==> config.mk <==
export PLATFORM = asap7
export DESIGN_NAME = mux_rr_arbiter
export DESIGN_NICKNAME = d
export VERILOG_FILES = /design/src/rtl/mux_rr_arbiter_pkg.sv /design/src/rtl/mux.sv /design/src/rtl/mux_rr_arbiter_rr_pick.sv /design/src/rtl/mux_rr_arbiter.sv
export SDC_FILE = /design/constraint.sdc
export NUM_CORES = 1
export LEC_CHECK = 0
export ABC_AREA = 1
export BUFFER_PORTS_ARGS = -buffer_cell BUFx2_ASAP7_75t_R
export CORE_AREA = 1 1 7.2 7.4
export CORNER = BC
export DETAILED_ROUTE_END_ITERATION = 8
export DIE_AREA = 0 0 8.2 8.4
export HOLD_SLACK_MARGIN = 8.0
export PLACE_DENSITY = 0.77
export SLEW_MARGIN = 15
export SYNTH_ARGS = -nofsm -noshare
export SYNTH_HDL_FRONTEND = slang
export SYNTH_SLANG_ARGS = --single-unit
export TNS_END_PERCENT = 100
==> constraint.sdc <==
# times in ps, capacitances in fF
create_clock -name clk -period 196 [get_ports clk]
set_input_delay 58.8 -clock clk [delete_from_list [all_inputs] [get_ports clk]]
set_output_delay 58.8 -clock clk [all_outputs]
set_load 5 [all_outputs]
==> src/rtl/mux_rr_arbiter_pkg.sv <==
// Shared FSM encoding and requester-count helper for the round-robin mux arbiter.
// No logic of its own; imported by the arbiter top and its pick sub-module.
package mux_rr_arbiter_pkg;

   typedef enum logic {
      IDLE  = 1'b0,
      GRANT = 1'b1
   } state_t;

   function automatic int num_req(input int select_lines);
      return 1 << select_lines;
   endfunction

endpackage

==> src/rtl/mux.sv <==
// Generic 2**SELECT_LINES : 1 data mux, combinational (zero latency).
// No flow control; the select is owned entirely by the caller.
module mux #(
   parameter string ARCHITECTURE = "BEHAVIORAL",
   parameter int    SELECT_LINES = 1,
   parameter int    DATA_WIDTH   = 8
) (
   input  logic [DATA_WIDTH*(2**SELECT_LINES)-1:0] in_data,
   input  logic [SELECT_LINES-1:0]                 select,
   output logic [DATA_WIDTH-1:0]                   out_data
);

   localparam int N = 2 ** SELECT_LINES;

   if (ARCHITECTURE == "BEHAVIORAL") begin : g_behav
      always_comb begin
         out_data = in_data[DATA_WIDTH*select +: DATA_WIDTH];
      end
   end else begin : g_andor
      // Explicit AND-OR form for flows that dislike variable part-selects.
      always_comb begin
         out_data = '0;
         for (int k = 0; k < N; k++) begin
            out_data = out_data
                     | (in_data[DATA_WIDTH*k +: DATA_WIDTH] & {DATA_WIDTH{select == SELECT_LINES'(k)}});
         end
      end
   end

endmodule

==> src/rtl/mux_rr_arbiter_rr_pick.sv <==
// Round-robin pick: first set req bit after last_grant, wrapping; combinational.
// No flow control; found=0 when nothing is requesting.
module mux_rr_arbiter_rr_pick
   import mux_rr_arbiter_pkg::*;
#(
   parameter int SELECT_LINES = 2,
   localparam int N = num_req(SELECT_LINES)
) (
   input  logic [N-1:0]            req,
   input  logic [SELECT_LINES-1:0] last_grant,
   output logic                    found,
   output logic [SELECT_LINES-1:0] index
);

   logic [SELECT_LINES-1:0] cand;

   // Walk offsets from farthest to nearest so the nearest requester wins;
   // offset N wraps back to last_grant itself, the lowest priority.
   always_comb begin
      found = 1'b0;
      index = last_grant;
      cand  = last_grant;
      for (int i = N; i >= 1; i--) begin
         cand = last_grant + SELECT_LINES'(i);
         if (req[cand]) begin
            found = 1'b1;
            index = cand;
         end
      end
   end

endmodule

==> src/rtl/mux_rr_arbiter.sv <==
// Round-robin packet arbiter feeding one registered valid/ready stream; beats appear 1 cycle after accept.
// Holds grant to end of packet; in_ready drops while the output register is full and stalled.
module mux_rr_arbiter
   import mux_rr_arbiter_pkg::*;
#(
   parameter string BLOCK_NAME   = "mux_rr_arbiter",
   parameter int    X            = 0,
   parameter int    Y            = 0,
   parameter int    DX           = 0,
   parameter int    DY           = 0,
   parameter int    SELECT_LINES = 2,
   parameter int    DATA_WIDTH   = 8,
   localparam int   N            = num_req(SELECT_LINES)
) (
   input  logic                    clk,
   input  logic                    rst_n,
   input  logic [N-1:0]            in_valid,
   input  logic [N-1:0]            in_last,
   input  logic [DATA_WIDTH*N-1:0] in_data,
   output logic [N-1:0]            in_ready,
   output logic                    out_valid,
   output logic                    out_last,
   output logic [DATA_WIDTH-1:0]   out_data,
   input  logic                    out_ready,
   output logic [SELECT_LINES-1:0] out_select,
   output logic                    busy
);

   if ((SELECT_LINES < 1) || (X < 0) || (Y < 0) || (DX < 0) || (DY < 0) || (BLOCK_NAME == "")) begin : g_param_check
      $error("mux_rr_arbiter: illegal parameter set");
   end

   state_t                  state_q, state_d;
   logic [SELECT_LINES-1:0] grant_q, grant_d;
   logic [SELECT_LINES-1:0] last_grant_q, last_grant_d;
   logic                    out_valid_d, out_last_d;
   logic [DATA_WIDTH-1:0]   out_data_d;
   logic                    found;
   logic [SELECT_LINES-1:0] pick;
   logic [DATA_WIDTH-1:0]   mux_data;
   logic                    load;
   logic                    xfer;

   mux_rr_arbiter_rr_pick #(.SELECT_LINES(SELECT_LINES)) u_pick (
      .req        (in_valid),
      .last_grant (last_grant_q),
      .found      (found),
      .index      (pick)
   );

   mux #(
      .ARCHITECTURE ("BEHAVIORAL"),
      .SELECT_LINES (SELECT_LINES),
      .DATA_WIDTH   (DATA_WIDTH)
   ) u_mux (
      .in_data  (in_data),
      .select   (out_select),
      .out_data (mux_data)
   );

   assign out_select = grant_q;
   assign busy       = (state_q == GRANT);
   assign load       = !out_valid || out_ready;
   assign xfer       = busy && in_valid[grant_q] && load;

   always_comb begin
      in_ready = '0;
      if (busy) begin
         in_ready[grant_q] = load;
      end
   end

   always_comb begin
      state_d      = state_q;
      grant_d      = grant_q;
      last_grant_d = last_grant_q;
      out_valid_d  = out_valid;
      out_last_d   = out_last;
      out_data_d   = out_data;
      // A drained output register empties unless refilled by a transfer below.
      if (out_ready) begin
         out_valid_d = 1'b0;
      end
      case (state_q)
         IDLE: begin
            if (found) begin
               grant_d = pick;
               state_d = GRANT;
            end
         end
         GRANT: begin
            if (xfer) begin
               out_data_d  = mux_data;
               out_last_d  = in_last[grant_q];
               out_valid_d = 1'b1;
               if (in_last[grant_q]) begin
                  last_grant_d = grant_q;
                  state_d      = IDLE;
               end
            end
         end
         default: state_d = IDLE;
      endcase
   end

   always_ff @(posedge clk or negedge rst_n) begin
      if (!rst_n) begin
         state_q      <= IDLE;
         grant_q      <= '0;
         last_grant_q <= '1;
         out_valid    <= 1'b0;
         out_last     <= 1'b0;
         out_data     <= '0;
      end else begin
         state_q      <= state_d;
         grant_q      <= grant_d;
         last_grant_q <= last_grant_d;
         out_valid    <= out_valid_d;
         out_last     <= out_last_d;
         out_data     <= out_data_d;
      end
   end

endmodule

==> run_results.csv, run 1 <==
group,metric,value,unit
worst_setup_path,path_class,"flop to output pin",
floorplan,ios,60,
yosys,yosysUniqueCellTypes,25,
hold_path,min_path_type,"primary input to asynchronous set/reset pin",
worst_setup_path,critPathRequiredTime,137,ps
placement,dp_hpwl,368,um
floorplan,die_width,8.20,um
drt,dr.pass1.iters,2,
yosys,synth_most_common_cell,"NAND2x1",
sta,layout_min_cycle_time,204,ps
global_routing,grt_max_degree,16,
clocking,numClockSinks,15,
placement,pre_cts_ws,4.44,ps
yosys,netlist_area,17.7,um^2
yosys,synthFlopType,"DFFASRHQNx1",
yosys,synth_area_leader_cell,"DFFASRHQNx1",
placement,place_area,24.2,um^2
drt,drc,0,
power,power.total,1290,uW
floorplan,fp.dieH,8.40,um
worst_setup_path,worst_setup_path_start_kind,"flop",
floorplan,coreArea,38.2,um^2
floorplan,num_rows,23,
yosys,yosys-top-cells-area,"DFFASRHQNx1, OAI21x1, NAND2x1",
sta,finalCritPeriodShare,104,%
run_status,violations,"negative setup slack",
clocking,path_clk_slew,22,ps
yosys,synth.yosys.seq_area_share,32.1,%
yosys,synth_commonest_cells,"NAND2x1, INVx1, OAI21x1",
drt,wl,441,um
final_layout,syn2layout_area_growth,49.2,%
clocking,cts_htree_levels,1,
drt,detail-route-antenna-nets,0,
yosys,yosys_warnings,1,
sta,tightest_slew,52.2,ps
worst_setup_path,critPathCaptureType,"output pin",
sta,rsz0062_at_grt,"yes",
drt,vias,1540,
final_layout,finalInstanceArea,26.4,um^2
final_layout,num_antenna_cells,0,
placement,io_buffers,59,
drt,vias_per_cell,5.75,
yosys,syn-instance-count,130,
global_routing,grt_pass1_vias,1566,
global_routing,globalRouteOverflowTotal,0,
sta,final_hold_viol_count,0,
clocking,hold_buffers,0,
worst_setup_path,cp.arrival,145,ps
power,cellPowerDensity,48700,mW/mm^2
clocking,cts_made_buffers,3,
sta,clock_skew,3.31,ps
sta,fin_ws,-8.02,ps
clocking,clock_latency,33,ps
flow_run,cap_violations,0,
sta,slew_viol_final,0,
clocking,cts-root-buf,"BUFx2",
run_status,status,"finished with violations",
power,p_leak,0.0135,uW
drt,routedWlPerCell,1.65,um
yosys,synthDominantCellAreaShare,32.1,%
clocking,cts_tree,"built",
drt,drtIter0Drc,7,
final_layout,fin_nets,266,
floorplan,start_util,46.3,%
floorplan,dieArea,68.9,um^2
global_routing,grt_pass1_wl,719,um
clocking,cts_buffer_depth,2,
yosys,async_reset_ff_share,100,%
yosys,synth_area_per_cell,0.136,um^2
yosys,ys_ff_latch,15,
sta,setup_viol,4,
global_routing,grtUsageTotal,8.31,%
placement,gp_congestion,0.548,
sta,relSlewSlack,83.7,%
power,vdd_ir_drop_max,0.0115,V
sta,max_freq,4900,MHz
worst_setup_path,path_max_fanout,3,
final_layout,drive_gt1_share,48.2,%
[routing by layer]
layer / GRT usage (%) / up-vias / wire, um
M6: 0 / 0 / 0
M7: 0 / - / 0
M1: - / 607 / -
M4: 2.34 / 31 / 44
M3: 18.5 / 101 / 214
M5: 3.29 / 0 / 28
M2: 16.3 / 801 / 154
[final timing paths]
kind                                from              end  slack [ps]  depth (start not counted)
max in group asynchronous          rst_n  last_grant_q[1]         139                          1
hold reg to reg                out_valid        out_valid          43                          1
setup reg to reg           out_select[0]  last_grant_q[1]          12                         10
hold / removal                     rst_n      out_data[6]          29                          1
setup / recovery           out_select[1]      in_ready[1]          -8                          5
min in group clk               out_ready        out_valid          30                          2
[critical path, cell delays in order (launching register included)]
cell and delay [ps]:
DFFASRHQNx1 46, BUFx3 19, INVx4 7, NOR2x2 9, AND2x2 16, BUFx6f 13
[metrics by stage]
| step | utilization [%] | hold slack (ps) | setup TNS [ps] | instances |
|---|---|---|---|---|
| after floorplan | - | 33.0 | 0 | 144 |
| after global routing | 69.1 | 27.2 | -45.8 | 268 |
| after CTS | 68.2 | 28.2 | -44.4 | 267 |
| after global placement | 63.2 | 38.2 | 0 | 252 |
| final | 69.1 | 29.0 | -27.1 | 268 |
| after detailed placement | 63.2 | 39.4 | 0 | 252 |
[area by class of cell]
type	instances	area (um^2)
well taps	46	1.34
clock buffers	4	0.452
flip-flops and latches	15	5.69
fillers	196	11.8
tie cells	15	0.656
inverters	21	1.02
multi-input cells	85	10.3
repair buffers	82	6.94
[sequential cells by signal (all words and copies together), names as in the netlist]
signal / flops
busy: 1
last_grant_q: 2
out_data: 8
out_last: 1
out_select: 2
out_valid: 1
[cells in the final DEF (no fill, tap or decap), drive strengths merged]
| cell | count |
|---|---|
| BUF | 86 |
| NAND2 | 21 |
| INV | 21 |
| OAI21 | 19 |
| DFFASRHQN | 15 |
| TIEHI | 15 |
| AO22 | 12 |
| NOR2 | 9 |
| AOI221 | 8 |
| AND2 | 5 |
| AOI21 | 2 |
| XOR2 | 2 |
| OA21 | 1 |
| AND4 | 1 |
| XNOR2 | 1 |
| AO21 | 1 |
| AOI211 | 1 |
| OA211 | 1 |
| OAI22 | 1 |
[logic make-up after synthesis]
group                  count (synthesis)  synth area share, %
AO/OA/AOI/OAI                         46                 35.8
AND/OR/NAND/NOR                       36                 18.5
buffers and inverters                 29                 10.6
flip-flops                            15                 32.1
XOR/XNOR                               3                 2.72
other                                  1                0.247
[where the power goes]
group | switching, uW | internal [uW]
sequential | 27.5 | 192
combinational | 537 | 436
clock | 39.5 | 55.0
[repair_timing]
action | 4_1_cts | 5_1_grt
setup buffers | 11 | 1
pin swaps | 4 | 2
gates resized for setup | 16 | 5
setup endpoints to repair | 11 | 5
No activity file was read; power rests on OpenSTA's default activity.
==> run 2: changes to the inputs <==
Settings changed: ABC_AREA 1 to 0, CORE_AREA 1 1 7.2 7.4 to 1 1 7.1 7.3, DIE_AREA 0 0 8.2 8.4 to 0 0 8.1 8.3, SLEW_MARGIN 15 to unset.
==> run_results.csv, run 2 <==
group,metric,value,unit
worst_setup_path,cp.arrival,156,ps
global_routing,grtUsageTotal,7.59,%
drt,drc,0,
global_routing,grt_pass1_wl,655,um
sta,slew_viol_final,0,
yosys,yosysUniqueCellTypes,23,
power,vdd_ir_drop_max,0.0143,V
placement,gp_congestion,0.488,
clocking,cts_made_buffers,3,
yosys,yosys.area_share.simple,15.3,%
final_layout,syn2layout_area_growth,42.0,%
placement,dp_hpwl,336,um
worst_setup_path,path_common_cell,"INVx1",
sta,fin_ws,-18.4,ps
placement,io_buffers,59,
yosys,synth_comb_area_leader,"compound AO/OA/AOI/OAI gates",
yosys,synth_area_per_cell,0.124,um^2
power,cellPowerDensity,47000,mW/mm^2
worst_setup_path,cp_top_family,"flip-flops",
final_layout,multi_input_area,9.55,um^2
sta,layout_min_cycle_time,214,ps
clocking,cts_buffer_depth,2,
final_layout,largest_reg_flops,8,
yosys,syn-instance-count,139,
worst_setup_path,slowest_stage,"DFFASRHQNx1",
drt,drtIter0Drc,43,
worst_setup_path,path_max_fanout,3,
flow_run,cap_violations,0,
final_layout,final_cell_mix,"BUFx2, INVx1, DFFASRHQNx1, TIEHIx1",
final_layout,drive_gt1_share,54.5,%
sta,tightest_slew,49.3,ps
sta,max_freq,4660,MHz
worst_setup_path,worst-path-buf-inv,3,
yosys,synthFlopType,"DFFASRHQNx1",
yosys,async_reset_ff_share,100,%
clocking,numClockSinks,15,
drt,wl,392,um
worst_setup_path,critPathRequiredTime,137,ps
drt,routedWlPerCell,1.47,um
floorplan,dieArea,67.2,um^2
yosys,synthDominantCellAreaShare,32.9,%
drt,vias_per_cell,5.63,
worst_setup_path,cp_slowest_stage_delay,48,ps
yosys,synth_fa_ha_area_share,0,%
yosys,synth.yosys.seq_area_share,32.9,%
clocking,clock_latency,33,ps
floorplan,fp.dieH,8.30,um
run_status,violations,"negative setup slack",
sta,rsz0062_at_grt,"yes",
sta,relSlewSlack,84.6,%
yosys,netlist_area,17.3,um^2
floorplan,die_width,8.10,um
worst_setup_path,crit_chain,"INVx1 -> OA211x2 -> NAND2x1 -> INVx1 -> BUFx3",
sta,setup_viol,4,
sta,tns,-68.9,ps
final_layout,final_common_cell,"BUFx2",
sta,clock_skew,2.32,ps
placement,place_area,23.4,um^2
yosys,synth_most_common_cell,"INVx1",
clocking,cts_tree,"built",
drt,detail-route-antenna-nets,0,
clocking,cts_htree_levels,1,
drt,dr.pass1.iters,2,
placement,placed_cells,257,
yosys,yosys-top-cells-area,"DFFASRHQNx1, AOI211x1, OA211x2",
floorplan,start_util,46.0,%
power,p_leak,0.0123,uW
sta,final_hold_viol_count,0,
clocking,cts-root-buf,"BUFx2",
sta,hold_slack,28.2,ps
global_routing,grt_pass1_vias,1615,
yosys,synth_compound_area_share,39.6,%
clocking,path_clk_slew,22,ps
yosys,synth_area_leader_cell,"DFFASRHQNx1",
hold_path,min_path_type,"primary input to asynchronous set/reset pin",
yosys,ys_ff_latch,15,
final_layout,final.fill_count,224,
floorplan,coreArea,37.6,um^2
worst_setup_path,critPathCaptureType,"output pin",
run_status,status,"finished with violations",
final_layout,top_register,"out_data",
final_layout,final_cell_count_no_fill,266,
sta,finalCritPeriodShare,109,%
yosys,synth_xor_area_share,0,%
drt,vias,1497,
floorplan,ios,60,
global_routing,grt_max_degree,21,
yosys,synth_commonest_cells,"INVx1, DFFASRHQNx1, NAND2x1",
worst_setup_path,reg2reg_slack,6,ps
global_routing,globalRouteOverflowTotal,0,
worst_setup_path,worst_setup_path_start_kind,"flop",
final_layout,fin_nets,264,
floorplan,num_rows,23,
yosys,yosys_warnings,1,
final_layout,finalInstanceArea,24.5,um^2
final_layout,num_antenna_cells,0,
worst_setup_path,path_class,"flop to output pin",
final_layout,regArea,5.69,um^2
## run 2: changes by cell type after synthesis, moves of 8 or more
cell,before,now
NAND2x1,21,13
AOI221x1,8,0
OR2x2,0,8
OA211x2,1,12
AO22x1,9,0
## run 2: per-stage QoR
| step | setup WS [ps] | power (uW) | utilization (%) |
|---|---|---|---|
| finish | -18.4 | 1150 | 65.3 |
| global route | -23.7 | 1190 | 65.3 |
| CTS | -17.2 | 1150 | 64.9 |
| detailed placement | 1.99 | 1040 | 62.3 |
| global placement | 3.25 | 1020 | 62.3 |
| floorplan | 3.45 | 893 | - |
## run 2: path summary, 6_finish.rpt
path / cells after the start / from / endpoint
worst min register to register: 1 / out_valid / out_valid
worst min-delay path: 1 / rst_n / out_last
max in group asynchronous: 1 / rst_n / last_grant_q[1]
worst max register to register: 8 / out_select[0] / out_last
worst max-delay path: 5 / out_select[1] / in_ready[3]
min in group clk: 2 / out_ready / out_valid
## run 2: power by group
group | total [uW] | internal (uW) | switching, uW
logic | 844 | 398 | 447
registers | 241 | 206 | 35.2
clock network | 65.9 | 24.0 | 41.8
total | 1150 | 628 | 524
## run 2: what timing repair did
item / 4_1_cts / 5_1_grt
endpoints found under the setup margin: 5 / 7
pin swaps: 2 / 1
hold buffers: 0 / 0
gates resized for setup: 10 / 4
setup buffers: 5 / 0
## run 2: cell type report
class                      instances  share of cell area [%]
multi-input combinational         88                    39.0
timing repair buffer              72                    23.6
clock inverter                     1                   0.357
clock buffer                       3                   0.892
tap                               46                    5.47
sequential                        15                    23.2
tie                               15                    2.68
inverter                          26                    4.88
## run 2: cells by family (layout without fill, tap and decap cells)
family,after synthesis,after routing
simple gates,30,30
buf+inv,35,102
compound gates,58,58
flops,15,15
other cells,1,15
## run 2: layer usage
| metal | share of wire [%] | track usage [%] | vias to the layer above | routed length (um) |
|---|---|---|---|---|
| M1 | - | - | 609 | - |
| M2 | 32 | 14.6 | 754 | 125 |
| M3 | 51 | 16.0 | 99 | 199 |
| M4 | 9.9 | 2.50 | 35 | 39 |
| M5 | 6.9 | 4.14 | 0 | 27 |
| M6 | 0 | 0 | 0 | 0 |
| M7 | 0 | 0 | - | 0 |
==> run 3: changes to the inputs <==
Settings changed: CELL_PAD_IN_SITES_DETAIL_PLACEMENT set to 1, CELL_PAD_IN_SITES_GLOBAL_PLACEMENT set to 2, CORE_AREA 1 1 7.1 7.3 to 1 1 8.9 9.1, DIE_AREA 0 0 8.1 8.3 to 0 0 9.9 10.1, PLACE_DENSITY 0.77 to 0.78.
Clock period 196 ps to 200 ps, I/O delays scaled along.
==> run_results.csv, run 3 (synthesis gave the netlist of run 2 again) <==
group,metric,value,unit
drt,drtIter0Drc,18,
final_layout,drive_gt1_share,53.9,%
power,p_int,646,uW
clocking,cts_htree_levels,1,
placement,gp_congestion,0.508,
sta,max_freq,4600,MHz
drt,wl,436,um
floorplan,die_width,9.90,um
clocking,cts_buffer_depth,2,
run_status,violations,"negative setup slack",
worst_setup_path,setup.worst_path.start,"busy",
worst_setup_path,path_class,"flop to output pin",
sta,finalCritPeriodShare,109,%
global_routing,grt_pass1_wl,715,um
power,p_comb_share,71.6,%
worst_setup_path,critPathCaptureType,"output pin",
sta,relSlewSlack,83.9,%
final_layout,syn2layout_area_growth,44.8,%
sta,slew_viol_final,0,
worst_setup_path,crit_end,"in_ready[3]",
final_layout,largest_reg_flops,8,
placement,io_buffers,59,
power,p_switching,513,uW
clocking,cts_tree,"built",
sta,layout_min_cycle_time,218,ps
power,p_sw_share,44.3,%
sta,rsz0062_at_grt,"yes",
worst_setup_path,reg2reg_slack,9,ps
clocking,numClockSinks,15,
worst_setup_path,cp.arrival,158,ps
drt,detail-route-antenna-nets,0,
global_routing,grtUsageTotal,5.64,%
sta,tightest_slew,51.7,ps
worst_setup_path,path_max_fanout,3,
power,vdd_ir_drop_max,0.00685,V
clocking,cts_made_buffers,3,
global_routing,grt_max_degree,19,
worst_setup_path,rr_endpoint,"out_last",
clocking,cts-root-buf,"BUFx2",
placement,dp_hpwl,369,um
final_layout,final_common_cell,"BUFx2",
final_layout,final_cell_count_no_fill,277,
global_routing,grt_pass1_vias,1621,
worst_setup_path,timing.rr.start,"out_select[0]",
floorplan,num_rows,29,
floorplan,coreArea,61.3,um^2
sta,clock_skew,2.61,ps
final_layout,num_antenna_cells,0,
floorplan,dieArea,100,um^2
power,pwr-share-clk,8.0,%
power,power.total,1160,uW
drt,vias_per_cell,5.44,
clocking,path_clk_slew,21,ps
worst_setup_path,reg2regPathDepth,7,
clocking,clock_latency,32,ps
final_layout,top_register,"out_data",
floorplan,start_util,28.2,%
sta,final_hold_viol_count,0,
drt,drc,0,
global_routing,globalRouteOverflowTotal,0,
power,cellPowerDensity,46400,mW/mm^2
placement,placed_cells,269,
run_status,status,"finished with violations",
floorplan,ios,60,
power,p_leak,0.0125,uW
worst_setup_path,worst_setup_path_start_kind,"flop",
hold_path,min_path_type,"primary input to asynchronous set/reset pin",
flow_run,cap_violations,0,
final_layout,final.fill_count,445,
drt,vias,1506,
sta,fin_ws,-17.6,ps
drt,routedWlPerCell,1.57,um
power,pwr-share-seq,20.5,%
drt,dr.pass1.iters,2,
sta,setup_viol,4,
floorplan,fp.dieH,10.1,um
clocking,hold_buffers,0,
final_layout,fin_nets,263,
worst_setup_path,critPathRequiredTime,140,ps
final_layout,final_cell_mix,"BUFx2, INVx1, DFFASRHQNx1, TIEHIx1, NAND2x1",
-- run 3: changes by cell type in the layout (fill, tap and decap cells not counted) --
cell	change
AO21x1	+1
AO21x2	-1
BUFx12	+1
BUFx3	-2
BUFx4f	-1
BUFx6f	+2
INVx4	-1
-- run 3: area by class of cell --
| type | count | area (um^2) | share of cell area, % |
|---|---|---|---|
| Sequential cell | 15 | 5.69 | 22.8 |
| Inverter | 26 | 1.20 | 4.78 |
| Multi-Input combinational cell | 88 | 9.54 | 38.2 |
| Tap cell | 58 | 1.69 | 6.77 |
| Clock buffer | 4 | 0.452 | 1.81 |
| Timing Repair Buffer | 71 | 5.77 | 23.1 |
| Tie cell | 15 | 0.656 | 2.63 |
-- run 3: worst min path at each step --
stage / cells after the start / startpoint / end
floorplan: 0 / rst_n / last_grant_q[0]
global placement: 1 / out_valid / out_valid
detailed placement: 1 / out_valid / out_valid
CTS: 1 / rst_n / out_data[3]
global route: 1 / rst_n / out_data[3]
finish: 1 / rst_n / out_data[3]
-- run 3: repair_timing --
item	in CTS	in global routing
hold endpoints to repair	0	0
resized for setup	15	1
pin swaps	3	3
setup buffers	4	2
setup endpoints to repair	5	5
-- run 3: layer usage --
metal / track usage, % / routed length, um / share of wire (%) / vias to the layer above
M1: - / - / - / 607
M2: 11.4 / 162 / 37 / 777
M3: 10.9 / 198 / 45 / 78
M4: 1.34 / 26 / 6.0 / 44
M5: 4.18 / 48 / 11 / 0
M6: 0 / 0 / 0 / 0
M7: 0 / 0 / 0 / -
-- run 3: worst max-delay path: stages (launching register included) --
cell         delay, ps
DFFASRHQNx1         53
INVx4                7
OA211x2             31
NAND2x1              9
INVx1                7
BUFx3               17
-- run 3: through the flow --
stage               hold slack (ps)  setup WS, ps  setup TNS [ps]  instance area [um^2]  utilization, %
floorplan                      34.2          6.25               0                  17.9               -
global placement               45.0          4.11               0                  23.8            38.9
detailed placement             44.7          3.61               0                  23.8            38.9
CTS                            30.7         -18.1           -58.9                  25.0            40.8
global route                   30.3         -23.0           -78.8                  25.0            40.8
finish                         30.2         -17.6           -61.1                  25.0            40.8
-- run 3: power groups by stage --
stage	clock network [uW]	registers [uW]	logic [uW]
2_1_floorplan	0	238	637
6_report	92.3	237	829
3_5_place_dp	0	246	783
3_3_place_gp	0	246	779
4_1_cts	92.7	238	842
5_1_grt	96.6	241	870
